### src/rtl/shift_register_receiver.sv
// Serial-in / parallel-out receiver modelled on a 595-style shift register, with every pin
// resynchronised into sys_clk. Optional shift counter enabled by SHIFT_REGISTER_RECEIVER_BITCOUNT_EN.
`timescale 1ns/1ps
module shift_register_receiver #(
    parameter int WIDTH = 64
) (
    input  logic             sys_clk,
    input  logic             sys_rst_n,
    input  logic             ser,
    input  logic             srclk,
    input  logic             rclk,
    input  logic             srclr_n,
    input  logic             oe_n,
    output logic [WIDTH-1:0] data_out,
    output logic             frame_valid,
    output logic             frame_ok,
    output logic [7:0]       bit_count
);

    // Pin bundle order: {oe_n, srclr_n, rclk, srclk, ser}; the active-low controls idle at 1.
    localparam logic [4:0] SYNC_RST = 5'b11000;

    logic [4:0]       meta_q;
    logic [4:0]       sync_q;
    logic             srclk_prev_q;
    logic             rclk_prev_q;
    logic [WIDTH-1:0] shift_q, shift_d;
    logic [WIDTH-1:0] storage_q, storage_d;
    logic             valid_q, valid_d;

    logic ser_s;
    logic srclk_rise;
    logic rclk_rise;
    logic clr;
    logic oe_off;

    always_ff @(posedge sys_clk or negedge sys_rst_n) begin
        if (!sys_rst_n) begin
            meta_q       <= SYNC_RST;
            sync_q       <= SYNC_RST;
            srclk_prev_q <= 1'b0;
            rclk_prev_q  <= 1'b0;
        end else begin
            meta_q       <= {oe_n, srclr_n, rclk, srclk, ser};
            sync_q       <= meta_q;
            srclk_prev_q <= sync_q[1];
            rclk_prev_q  <= sync_q[2];
        end
    end

    assign ser_s      = sync_q[0];
    assign srclk_rise = sync_q[1] & ~srclk_prev_q;
    assign rclk_rise  = sync_q[2] & ~rclk_prev_q;
    assign clr        = ~sync_q[3];
    assign oe_off     = sync_q[4];

    // A latch coinciding with a shift captures the pre-shift contents; an active clear wins over both.
    always_comb begin
        shift_d   = shift_q;
        storage_d = storage_q;
        valid_d   = 1'b0;
        if (clr) begin
            shift_d = '0;
        end else if (srclk_rise) begin
            shift_d = {shift_q[WIDTH-2:0], ser_s};
        end
        if (rclk_rise) begin
            storage_d = clr ? '0 : shift_q;
            valid_d   = 1'b1;
        end
    end

    always_ff @(posedge sys_clk or negedge sys_rst_n) begin
        if (!sys_rst_n) begin
            shift_q   <= '0;
            storage_q <= '0;
            valid_q   <= 1'b0;
        end else begin
            shift_q   <= shift_d;
            storage_q <= storage_d;
            valid_q   <= valid_d;
        end
    end

    assign data_out    = oe_off ? '0 : storage_q;
    assign frame_valid = valid_q;

`ifdef SHIFT_REGISTER_RECEIVER_BITCOUNT_EN
    logic [7:0] count_q, count_d;
    logic       ok_q, ok_d;

    always_comb begin
        count_d = count_q;
        ok_d    = ok_q;
        if (rclk_rise) begin
            ok_d = !clr && (int'(count_q) == WIDTH);
        end
        if (clr) begin
            count_d = 8'd0;
        end else if (rclk_rise) begin
            count_d = srclk_rise ? 8'd1 : 8'd0;
        end else if (srclk_rise && count_q != 8'hFF) begin
            count_d = count_q + 8'd1;
        end
    end

    always_ff @(posedge sys_clk or negedge sys_rst_n) begin
        if (!sys_rst_n) begin
            count_q <= 8'd0;
            ok_q    <= 1'b0;
        end else begin
            count_q <= count_d;
            ok_q    <= ok_d;
        end
    end

    assign bit_count = count_q;
    assign frame_ok  = ok_q;
`else
    assign bit_count = 8'd0;
    assign frame_ok  = 1'b1;
`endif

endmodule

### config.mk
export PLATFORM = ihp-sg13g2
export DESIGN_NAME = shift_register_receiver
export DESIGN_NICKNAME = d
export VERILOG_FILES = /design/src/rtl/shift_register_receiver.sv
export SDC_FILE = /design/constraint.sdc
export NUM_CORES = 1
export LEC_CHECK = 0
export BUFFER_PORTS_ARGS = -buffer_cell sg13g2_buf_4
export CORE_MARGIN = 20
export CORE_UTILIZATION = 45
export CTS_CLUSTER_SIZE = 5
export DETAILED_ROUTE_END_ITERATION = 8
export GPL_TIMING_DRIVEN = 1
export MAX_ROUTING_LAYER = Metal4
export PLACE_DENSITY = 0.66
export SLEW_MARGIN = 10
export SYNTH_ARGS = -nofsm -noshare
export SYNTH_HDL_FRONTEND = slang
export SYNTH_SLANG_ARGS = --single-unit
### constraint.sdc
create_clock -name sys_clk -period 1.4 [get_ports sys_clk]
set_clock_uncertainty 0.15 [all_clocks]
set_input_delay 0.28 -clock sys_clk [delete_from_list [all_inputs] [get_ports sys_clk]]
set_output_delay 0.28 -clock sys_clk [all_outputs]
set_load 0.02 [all_outputs]
# After elaboration in Yosys (flattened, before gate mapping)
# Cells that the tools add are included.
dict set report word_totals {
  regBits 141
  input_bits 7
  word_cells 17
}
dict set report classes {
  n_eq_ne 1
  muxes 5
  bitwise_logic 4
}
# cell n
set ops {}
lappend ops {{$mux 64} 4}
lappend ops {{$and 1x1->1} 2}
lappend ops {{$ne 2x1->1 const B} 1}
lappend ops {{$not 1->1} 2}
lappend ops {{$mux 1} 1}

# Longest topological paths before layout
# Gate-level depths: netlist (run 1).
dict set report logic_depth {
  depth_word 4
  mapped_depth 4
  mapped_depth_nobuf 2
}

# Least setup slack after synthesis (run 1)
# No wires, ideal clock.
dict set report synth_timing {
  kind {reg-to-output}
  from {reg sync_q[4]}
  to {out data_out[10]}
  arrival_time_ps 514
  t_required_ps 970
  setup_slack_ps 456
  stages_incl_launch_ff 4
  n_path_buf 2
  path_cell_list {dfrbpq_1 > buf_2 > buf_2 > and2_1}
}
dict set report synth_between {
  elab_chain_cells 1
}
# item line_no
set synth_rtl {}
lappend synth_rtl {{from (decl)} 24} ;# logic [4:0] sync_q;
lappend synth_rtl {{from (signal assigned)} 45} ;# sync_q <= meta_q;
lappend synth_rtl {{$mux 64} 85} ;# assign data_out = oe_off ? '0 : storage_q;
lappend synth_rtl {{to (decl)} 14} ;# output logic [WIDTH-1:0] data_out,
# No other way between the ends.

# Worst setup path in the final report (run 1)
dict set report layout_timing {
  from {reg sync_q[4]}
  to {out data_out[17]}
}
# Same word-level chain as after synthesis.

==> results_dict.tcl, run 1 <==
set metrics [dict create \
    end_kind "output port" \
    coreArea_um2 23730 \
    cts-buffers-inserted 49 \
    final_cell_mix "dfrbpq_1 (140), mux2_1 (123), buf_8 (98)" \
    die-area_um2 38980 \
    drt_iter0_drc 157 \
    yosysTopAreaCellShare 0.6192 \
    clkLatencyLatePin_ns 0.37 \
    dr_wl_metal3_um 7487 \
    fmax_ghz 0.7096 \
    gp_congestion 0.6552 \
    dr_wl_metal4_um 129 \
    drive_above_1_share 0.2724 \
    fin_ws_ns -0.009160 \
    die_x_um 197.4 \
    wire_per_inst_um 27.52 \
    setup_viol 33 \
    setup_tns_ns -0.1328 \
    p_sw_frac 0.1500 \
    hold_path_depth 0 \
    final_common_cell "dfrbpq_1" \
    layout.cells.non_filler 635 \
    p_seq_frac 0.513 \
    clkSinkCount 141 \
    cp_num_cells 4 \
    cp_data_arrival_time_ns 0.98 \
    drv_slew 0 \
    dr_total_vias 3584 \
    yosys_warnings 1 \
    power_leakage_nw 710.8 \
    grt_usage 0.08596 \
    combPwrFrac 0.034 \
    ys_ff_latch 141 \
    critPathRequiredTime_ns 0.97 \
    cts_tree "built" \
    netlist_area_um2 11150 \
    postRouteAntennaNets 0 \
    yosys_most_used_dff "dfrbpq_1" \
    syn_inst 441 \
    start_util 0.4700 \
    cts_root_buf "buf_8" \
    slew_headroom 0.9094 \
    synthTopCellsByArea "dfrbpq_1 (62%), mux2_1 (20%), nor2b_1 (5.3%), and2_1 (5.2%), buf_16 (2.4%)" \
    antennaDiodeCount 0 \
    cpMostUsedCell "buf_8" \
    maxCapViolations 0 \
    port_buffers 71 \
    max_stage_delay_ns 0.23 \
    drt_first_pass_iters 4 \
    min_period_over_period 1.007 \
    place_hpwl_um 12470 \
    syn_area_per_cell_um2 25.29 \
    routed_via_density 5.644 \
    clkTransAtPathRegs_ns 0.03 \
    fin_util 0.6228 \
    ios 81 \
    overflow 0 \
    yosys.area.top_type "dfrbpq_1" \
    critPathTopFamily "buffers and inverters" \
    synth_cell_type_count 14 \
    p_switching_w 0.001602 \
    crit_type "flip-flop to output port" \
    fillerInstances 1108 \
    grt_pass1_vias 4133 \
    grt_max_degree 17 \
    tightestPinTransition_ns 0.2270 \
    ys_seq_area_frac 0.6192 \
    antenna_found_initial 0 \
    outcome "finished, violations left" \
    cp_slowest_cell "dfrbpq_2" \
    critPathBufInv 3 \
    rsz0062_at_grt "true" \
    wl_metal2_um 9860 \
    drt-total-wl_um 17480 \
    start_kind "flip-flop" \
    hold_violations 0 \
    p_per_area_nw_per_um2 722.5 \
    rows 40 \
    ff2ff_path_depth 3 \
    power_frac_clock 0.453 \
    hp-class "flip-flop to flip-flop" \
    clock_path_buffers 3 \
    drv_fanout 1 \
    path_cells "buf_8 -> buf_8 -> and2_1 -> buf_8" \
    cts_htree_levels 5 \
    num_tap_cells 0 \
    p_int_w 0.009077 \
    dieHeight_um 197.4 \
    irDropWorstVdd_uv 7616 \
    violations "fanout limit, setup timing" \
    grt_pass1_wl_um 27750 \
    drc 0 \
    dp_cells 565 \
    area_delta_synth_final_pct 32.50 \
    fin_crit_ns 1.409 \
    fin_nets 631 \
    cp_max_fo 5 \
]
## per-layer routing
| layer | GRT usage | vias to the layer above | share of wire |
|---|---|---|---|
| Metal1 | - | 1952 | - |
| Metal2 | 0.1583 | 1605 | 0.56 |
| Metal3 | 0.09657 | 27 | 0.43 |
| Metal4 | 0 | 0 | 0.0074 |
| Metal5 | - | - | 0 |
## power by group through the flow
stage / Clock, W / Combinational [W] / Sequential [W]
3_3_place_gp: 0 / 0.000313 / 0.00552
4_1_cts: 0.00490 / 0.000360 / 0.00547
2_1_floorplan: 0 / 0.000225 / 0.00552
3_5_place_dp: 0 / 0.000320 / 0.00552
5_1_grt: 0.00509 / 0.000392 / 0.00547
6_report: 0.00484 / 0.000366 / 0.00547
## cells by family (layout without fill, tap and decap cells)
logic type,Yosys count,count (layout),synth area share
flip-flops,141,141,0.6192
multiplexers,128,128,0.2090
buffers and inverters,39,226,0.06327
other,2,9,0.001301
AND/OR/NAND/NOR,131,131,0.1072
## flip-flops by register name, summed over array words and instances, names as in the netlist
| signal | flops |
|---|---|
| frame_valid | 1 |
| meta_q | 5 |
| rclk_prev_q | 1 |
| shift_q | 64 |
| srclk_prev_q | 1 |
| storage_q | 64 |
| sync_q | 5 |
## Yosys cell counts, types with 2 or more instances
| cell type | n |
|---|---|
| dfrbpq_1 | 141 |
| mux2_1 | 123 |
| nor2b_1 | 65 |
| and2_1 | 64 |
| buf_1 | 9 |
| buf_8 | 9 |
| buf_2 | 8 |
| buf_16 | 6 |
| buf_4 | 5 |
| mux2_2 | 5 |
| inv_1 | 2 |
| nor2b_2 | 2 |
## what timing repair did
item	4_1_cts	5_1_grt
gates resized for setup	65	14
hold buffers	5	0
hold endpoints to repair	5	0
setup endpoints to repair	60	64
pin swaps	3	0
setup buffers	2	1
cloned	0	0
## final cells by class
class | instances | area, um2 | area share
Clock inverter | 13 | 70.76 | 0.004788
Multi-Input combinational cell | 259 | 3538 | 0.2394
Timing Repair Buffer | 162 | 2682 | 0.1814
Inverter | 2 | 10.89 | 0.0007366
Tie cell | 9 | 65.32 | 0.004419
Clock buffer | 49 | 1504 | 0.1018
Sequential cell | 141 | 6909 | 0.4675
## worst paths after layout
kind                            startpoint             to  slack [ns]
worst max-delay path             sync_q[4]   data_out[17]      -0.009
worst max register to register   sync_q[1]    shift_q[50]        0.25
worst min-delay path             meta_q[4]      sync_q[4]        0.04
min in group asynchronous        sys_rst_n     shift_q[4]        0.09
max in group asynchronous        sys_rst_n  storage_q[12]        0.46
worst min register to register   meta_q[4]      sync_q[4]        0.04
## metrics by stage
step	area [um2]	hold slack [ns]	power (W)	setup WS [ns]
3_3_place_gp	12390	0.03470	0.005829	0.2213
5_1_grt	14780	0.04299	0.01096	-0.08374
4_1_cts	14670	0.03546	0.01073	-0.05603
2_1_floorplan	11210	0.03358	0.005742	0.4562
3_5_place_dp	12410	0.03422	0.005836	0.05824
6_report	14780	0.03701	0.01068	-0.009160
## worst reg2reg max path: stages (launching register included)
cell and delay (ns):
dfrbpq_1 0.17, nor2b_2 0.22, buf_1 0.27, mux2_1 0.22
(Power assumes the default switching activity.)
==> run 2: changes to the inputs <==
--- a/config.mk
+++ b/config.mk
@@ -7,12 +7,12 @@
 export LEC_CHECK = 0
 export BUFFER_PORTS_ARGS = -buffer_cell sg13g2_buf_4
 export CORE_MARGIN = 20
-export CORE_UTILIZATION = 45
+export CORE_UTILIZATION = 62
 export CTS_CLUSTER_SIZE = 5
 export DETAILED_ROUTE_END_ITERATION = 8
 export GPL_TIMING_DRIVEN = 1
 export MAX_ROUTING_LAYER = Metal4
-export PLACE_DENSITY = 0.66
+export PLACE_DENSITY = 0.88
 export SLEW_MARGIN = 10
 export SYNTH_ARGS = -nofsm -noshare
 export SYNTH_HDL_FRONTEND = slang
==> run 2 against run 1 <==
Net effect: the flow still finishes with violations (fanout limit, setup timing); first-iteration DRC count is 5.7% higher; routed wire length up 3.1%; non-clock buffer count down 15; global-route usage up 2.7 points; critical path type unchanged; die area fell by 22%; clock-buffer cell count stayed put; highest routed layer unchanged; sequential power about the same; setup slack worse by 0.063 ns; critical path depth is the same; via count up 1.1%; largest cell class unchanged.
==> results_dict.tcl, run 2 (synthesized netlist as in run 1, its figures left out) <==
set metrics [dict create \
    ios 81 \
    dr_total_vias 3622 \
    drv_fanout 1 \
    routed_via_density 5.842 \
    cp_max_fo 6 \
    place_hpwl_um 12390 \
    fin_nets 616 \
    critPathBufInv 3 \
    path_cells "buf_8 -> buf_8 -> and2_1 -> buf_4" \
    num_tap_cells 0 \
    crit_type "flip-flop to output port" \
    fin_util 0.8049 \
    die_x_um 174.1 \
    final_common_cell "dfrbpq_1" \
    cts_tree "built" \
    start_util 0.6481 \
    drive_above_1_share 0.2806 \
    gp_congestion 0.6388 \
    clkTransAtPathRegs_ns 0.04 \
    postRouteAntennaNets 0 \
    drc 0 \
    die-area_um2 30320 \
    grt_pass1_wl_um 28470 \
    power_leakage_nw 354.7 \
    clkSinkCount 141 \
    drt-total-wl_um 18030 \
    dieHeight_um 174.1 \
    cpMostUsedCell "buf_8" \
    irDropWorstVdd_uv 4839 \
    critPathTopFamily "buffers and inverters" \
    dr_wl_metal4_um 138 \
    hp-class "flip-flop to flip-flop" \
    min_period_over_period 1.052 \
    rsz0062_at_grt "true" \
    grt_max_degree 17 \
    grt_usage 0.1132 \
    drv_slew 0 \
    port_buffers 71 \
    slew_headroom 0.8996 \
    cts-buffers-inserted 49 \
    cp_data_arrival_time_ns 1.04 \
    fmax_ghz 0.6791 \
    area_delta_synth_final_pct 24.19 \
    fin_ws_ns -0.07253 \
    start_kind "flip-flop" \
    antennaDiodeCount 0 \
    critPathRequiredTime_ns 0.97 \
    fin_crit_ns 1.473 \
    p_per_area_nw_per_um2 624.7 \
    r2r_slack_ns 0.24 \
    antenna_found_initial 0 \
    dr_wl_metal3_um 7256 \
    reg.largest.list "shift_q (64), storage_q (64)" \
    end_kind "output port" \
    maxCapViolations 0 \
    tightestPinTransition_ns 0.2518 \
    outcome "finished, violations left" \
    clkLatencyLatePin_ns 0.43 \
    final_cell_mix "dfrbpq_1 (140), mux2_1 (123), buf_8 (68)" \
    rows 34 \
    wl_metal2_um 10630 \
    drt_iter0_drc 166 \
    fin_hold_ws_ns 0.04703 \
    drt_first_pass_iters 4 \
    violations "fanout limit, setup timing" \
    cts_htree_levels 5 \
    cts_root_buf "buf_4" \
    hold_violations 0 \
    grt_pass1_vias 4074 \
    max_stage_delay_ns 0.21 \
    clock_path_buffers 3 \
    post-place-ws_ns 0.2321 \
    cp_slowest_cell "dfrbpq_2" \
    overflow 0 \
    wire_per_inst_um 29.07 \
    cts_setup_buffers 0 \
    coreArea_um2 17210 \
    setup_viol 63 \
]
[run 2: worst register-to-register path, stage by stage, from the launching register on]
cell	delay, ns
dfrbpq_1	0.18
nor2b_2	0.12
buf_4	0.14
buf_1	0.23
mux2_1	0.22
[run 2: where the power goes]
group	total, W	switching, W	internal, W
Clock	0.00286	0.00113	0.00172
Sequential	0.00546	0.00000792	0.00545
Combinational	0.000339	0.000163	0.000176
[run 2: metal layers]
metal / share of wire / global-route usage
Metal5: 0 / -
Metal4: 0.0077 / 0
Metal3: 0.40 / 0.1167
Metal2: 0.59 / 0.2219
[run 2: layout make-up]
| type | instances | area (um2) |
|---|---|---|
| clock buffers | 49 | 856.4 |
| clock inverters | 13 | 70.76 |
| fillers | 563 | 3358 |
| inverters | 2 | 10.89 |
| multi-input cells | 259 | 3547 |
| flip-flops and latches | 141 | 6909 |
| tie cells | 9 | 65.32 |
| repair buffers | 147 | 2393 |
[run 2: stage by stage]
step | TNS, ns | instance area [um2] | instances | power (W)
after floorplan | 0 | 11210 | 448 | 0.005742
after global placement | 0 | 12160 | 552 | 0.005795
after detailed placement | 0 | 12160 | 552 | 0.005803
after CTS | -3.082 | 13760 | 620 | 0.008654
after global routing | -7.217 | 13850 | 620 | 0.008876
final | -2.816 | 13850 | 620 | 0.008655
[run 2: repair_timing]
action,4_1_cts,5_1_grt
gates resized for setup,68,15
endpoints found under the hold margin,6,0
setup endpoints to repair,63,64
pin swaps,2,1
hold buffers,6,0
[run 2: final timing paths]
kind                            startpoint       endpoint  depth (start not counted)
min in group asynchronous        sys_rst_n  storage_q[37]                          2
worst min-delay path             meta_q[0]      sync_q[0]                          0
max in group asynchronous        sys_rst_n    shift_q[41]                          4
worst max register to register   sync_q[2]  storage_q[13]                          4
worst max-delay path             sync_q[4]   data_out[13]                          4
worst min register to register   meta_q[0]      sync_q[0]                          0
==> run 3: changes to the inputs <==
--- a/config.mk
+++ b/config.mk
@@ -5,14 +5,15 @@
 export SDC_FILE = /design/constraint.sdc
 export NUM_CORES = 1
 export LEC_CHECK = 0
+export ABC_AREA = 1
 export BUFFER_PORTS_ARGS = -buffer_cell sg13g2_buf_4
 export CORE_MARGIN = 20
-export CORE_UTILIZATION = 62
+export CORE_UTILIZATION = 63
 export CTS_CLUSTER_SIZE = 5
 export DETAILED_ROUTE_END_ITERATION = 8
 export GPL_TIMING_DRIVEN = 1
 export MAX_ROUTING_LAYER = Metal4
-export PLACE_DENSITY = 0.88
+export PLACE_DENSITY = 0.87
 export SLEW_MARGIN = 10
 export SYNTH_ARGS = -nofsm -noshare
 export SYNTH_HDL_FRONTEND = slang
==> run 3 against run 2 <==
Net effect: the flow still finishes with violations (fanout limit, setup timing); worst hold slack worse by 0.0069 ns; critical path depth up 1; power increased by 24%; die area increased by 10%; non-clock buffer count up 20; clock power grew 71%; register-to-register slack got worse by 0.07 ns; design area is 18% higher; sequential cell count stayed put; routed wire length rose by 32%.
==> results_dict.tcl, run 3 <==
set metrics [dict create \
    overflow 0 \
    fmax_ghz 0.6977 \
    port_buffers 71 \
    dieHeight_um 182.9 \
    cp_max_fo 8 \
    die-area_um2 33440 \
    synthSimpleGateAreaFrac 0.3232 \
    fin_nets 1027 \
    drc 0 \
    outcome "finished, violations left" \
    cts_tree "built" \
    grt_usage 0.1339 \
    hold_violations 0 \
    cts_htree_levels 5 \
    path_cells "buf_8 -> buf_16 -> nand2_2 -> inv_2 -> buf_8" \
    p_sw_frac 0.1590 \
    wire_per_inst_um 23.09 \
    clock_path_buffers 3 \
    critPathBufInv 4 \
    yosysMostFrequentCell "nand2_1" \
    power_leakage_nw 403.7 \
    cp_slowest_cell "dfrbpq_2" \
    routed_via_density 5.347 \
    drt_first_pass_iters 4 \
    clkLatencyLatePin_ns 0.37 \
    ys_ff_latch 141 \
    max_stage_delay_ns 0.25 \
    area_delta_synth_final_pct 26.66 \
    yosys_most_used_dff "dfrbpq_1" \
    crit_type "flip-flop to output port" \
    p_switching_w 0.001699 \
    ios 81 \
    grt_pass1_wl_um 37660 \
    antenna_found_initial 0 \
    yosys_warnings 1 \
    post-place-ws_ns 0.1978 \
    netlist_area_um2 12860 \
    synthTopCellsByArea "dfrbpq_1 (54%), nand2_1 (23%), inv_1 (5.7%), buf_8 (5.1%), nor2_2 (5.1%)" \
    rows 37 \
    postRouteAntennaNets 0 \
    combPwrFrac 0.031 \
    p_per_area_nw_per_um2 656.4 \
    drv_fanout 1 \
    dr_total_vias 5513 \
    irDropWorstVdd_uv 9340 \
    drv_slew 0 \
    gp_congestion 0.6036 \
    drt_iter0_drc 288 \
    fillerInstances 662 \
    syn_area_per_cell_um2 15.20 \
    antennaDiodeCount 0 \
    setup_viol 36 \
    power_frac_clock 0.457 \
    cpMostUsedCell "buf_8" \
    clkSinkCount 141 \
    p_int_w 0.008989 \
    p_seq_frac 0.512 \
    die_x_um 182.9 \
    min_period_over_period 1.024 \
    synthMuxAreaShare 0 \
    power_w 0.01069 \
    final_cell_mix "nand2_1 (353), dfrbpq_1 (140), inv_1 (101)" \
    synth_comb_area_leader "simple AND/OR/NAND/NOR gates" \
    cts_root_buf "buf_8" \
    yosysTopAreaCellShare 0.5373 \
    hp-class "flip-flop to flip-flop" \
    synthXorXnorAreaFrac 0 \
    rsz0062_at_grt "true" \
    yosys.area.top_type "dfrbpq_1" \
    synth_compound_area_frac 0 \
    grt_pass1_vias 5544 \
    place_hpwl_um 14000 \
    clkTransAtPathRegs_ns 0.03 \
    slew_headroom 0.8964 \
    ys_seq_area_frac 0.5373 \
    critPathTopFamily "buffers and inverters" \
    start_kind "flip-flop" \
    cts-buffers-inserted 49 \
    maxCapViolations 0 \
    num_tap_cells 0 \
    synth_commonest_cells "nand2_1 (399), dfrbpq_1 (141), inv_1 (135), nor2_2 (60), nand2_2 (51)" \
    synth_cell_type_count 13 \
    start_util 0.6448 \
    grt_max_degree 17 \
    tightestPinTransition_ns 0.2597 \
    drive_above_1_share 0.3521 \
    violations "fanout limit, setup timing" \
    final_common_cell "nand2_1" \
    end_kind "output port" \
    critPathRequiredTime_ns 0.97 \
    syn_inst 846 \
    cp_data_arrival_time_ns 1.00 \
    fin_crit_ns 1.433 \
    setup_tns_ns -0.4467 \
    drt-total-wl_um 23810 \
    fin_ws_ns -0.03331 \
    fin_hold_ws_ns 0.04015 \
    coreArea_um2 19940 \
    reg.largest.list "shift_q (64), storage_q (64)" \
]
-- run 3: cell types whose count changed after synthesis, moves of 2 or more --
| cell | previous run | this run |
|---|---|---|
| nor2_1 | 0 | 7 |
| and2_1 | 64 | 0 |
| nand2_1 | 0 | 399 |
| nand2_2 | 0 | 51 |
| mux2_1 | 123 | 0 |
| mux2_2 | 5 | 0 |
| nor2_2 | 0 | 60 |
| buf_8 | 9 | 28 |
| nor2b_2 | 2 | 0 |
| inv_1 | 2 | 135 |
| buf_4 | 5 | 2 |
| nor2b_1 | 65 | 0 |
-- run 3: what timing repair did --
item / in CTS / in global routing
setup buffers: 3 / 2
cloned: 0 / 0
hold buffers: 5 / 0
resized for setup: 157 / 19
setup endpoints to repair: 62 / 64
endpoints found under the hold margin: 5 / 0
-- run 3: path summary, 6_finish.rpt --
check / start / end / slack (ns) / cells past startpoint
worst max-delay path: sync_q[4] / data_out[31] / -0.03 / 5
worst min-delay path: meta_q[0] / sync_q[0] / 0.04 / 0
worst max register to register: sync_q[1] / shift_q[21] / 0.17 / 6
worst min register to register: meta_q[0] / sync_q[0] / 0.04 / 0
max in group asynchronous: sys_rst_n / shift_q[44] / 0.73 / 3
min in group asynchronous: sys_rst_n / shift_q[41] / 0.07 / 2
-- run 3: worst register-to-register path, delay by kind of cell, from the launching register on --
family / cells / stage delay (ns)
flops: 1 / 0.20
simple gates: 3 / 0.34
buf+inv: 3 / 0.43
-- run 3: logic make-up (layout without fill, tap and decap cells) --
group,count (synthesis),count (layout)
flops,141,141
simple gates,517,517
other cells,2,9
buf+inv,186,364
-- run 3: through the flow --
stage / util / cell area [um2] / instances
final: 0.8167 / 16280 / 1031
after global routing: 0.8167 / 16280 / 1031
after CTS: 0.8106 / 16160 / 1031
after detailed placement: 0.6835 / 13630 / 961
after global placement: 0.6835 / 13630 / 961
after floorplan: - / 12910 / 853
-- run 3: final cells by class --
class	instances	area (um2)	share of cell area
Clock buffer	49	1504	0.09237
Clock inverter	13	70.76	0.004345
Inverter	135	820.1	0.05036
Multi-Input combinational cell	517	4322	0.2654
Sequential cell	141	6909	0.4243
Tie cell	9	65.32	0.004011
Timing Repair Buffer	167	2593	0.1592
-- run 3: power groups by stage --
| stage | logic, W | registers [W] | clock network (W) |
|---|---|---|---|
| 2_1_floorplan | 0.000221 | 0.00552 | 0 |
| 3_3_place_gp | 0.000250 | 0.00552 | 0 |
| 3_5_place_dp | 0.000254 | 0.00552 | 0 |
| 4_1_cts | 0.000307 | 0.00548 | 0.00489 |
| 5_1_grt | 0.000352 | 0.00548 | 0.00509 |
| 6_report | 0.000326 | 0.00548 | 0.00489 |
-- run 3: routing by layer --
| layer | share of wire | track usage | routed length [um] | vias up |
|---|---|---|---|---|
| Metal5 | 0 | - | 0 | - |
| Metal1 | - | - | - | 2868 |
| Metal2 | 0.58 | 0.2733 | 13830 | 2452 |
| Metal3 | 0.36 | 0.1251 | 8628 | 193 |
| Metal4 | 0.057 | 0.005936 | 1346 | 0 |
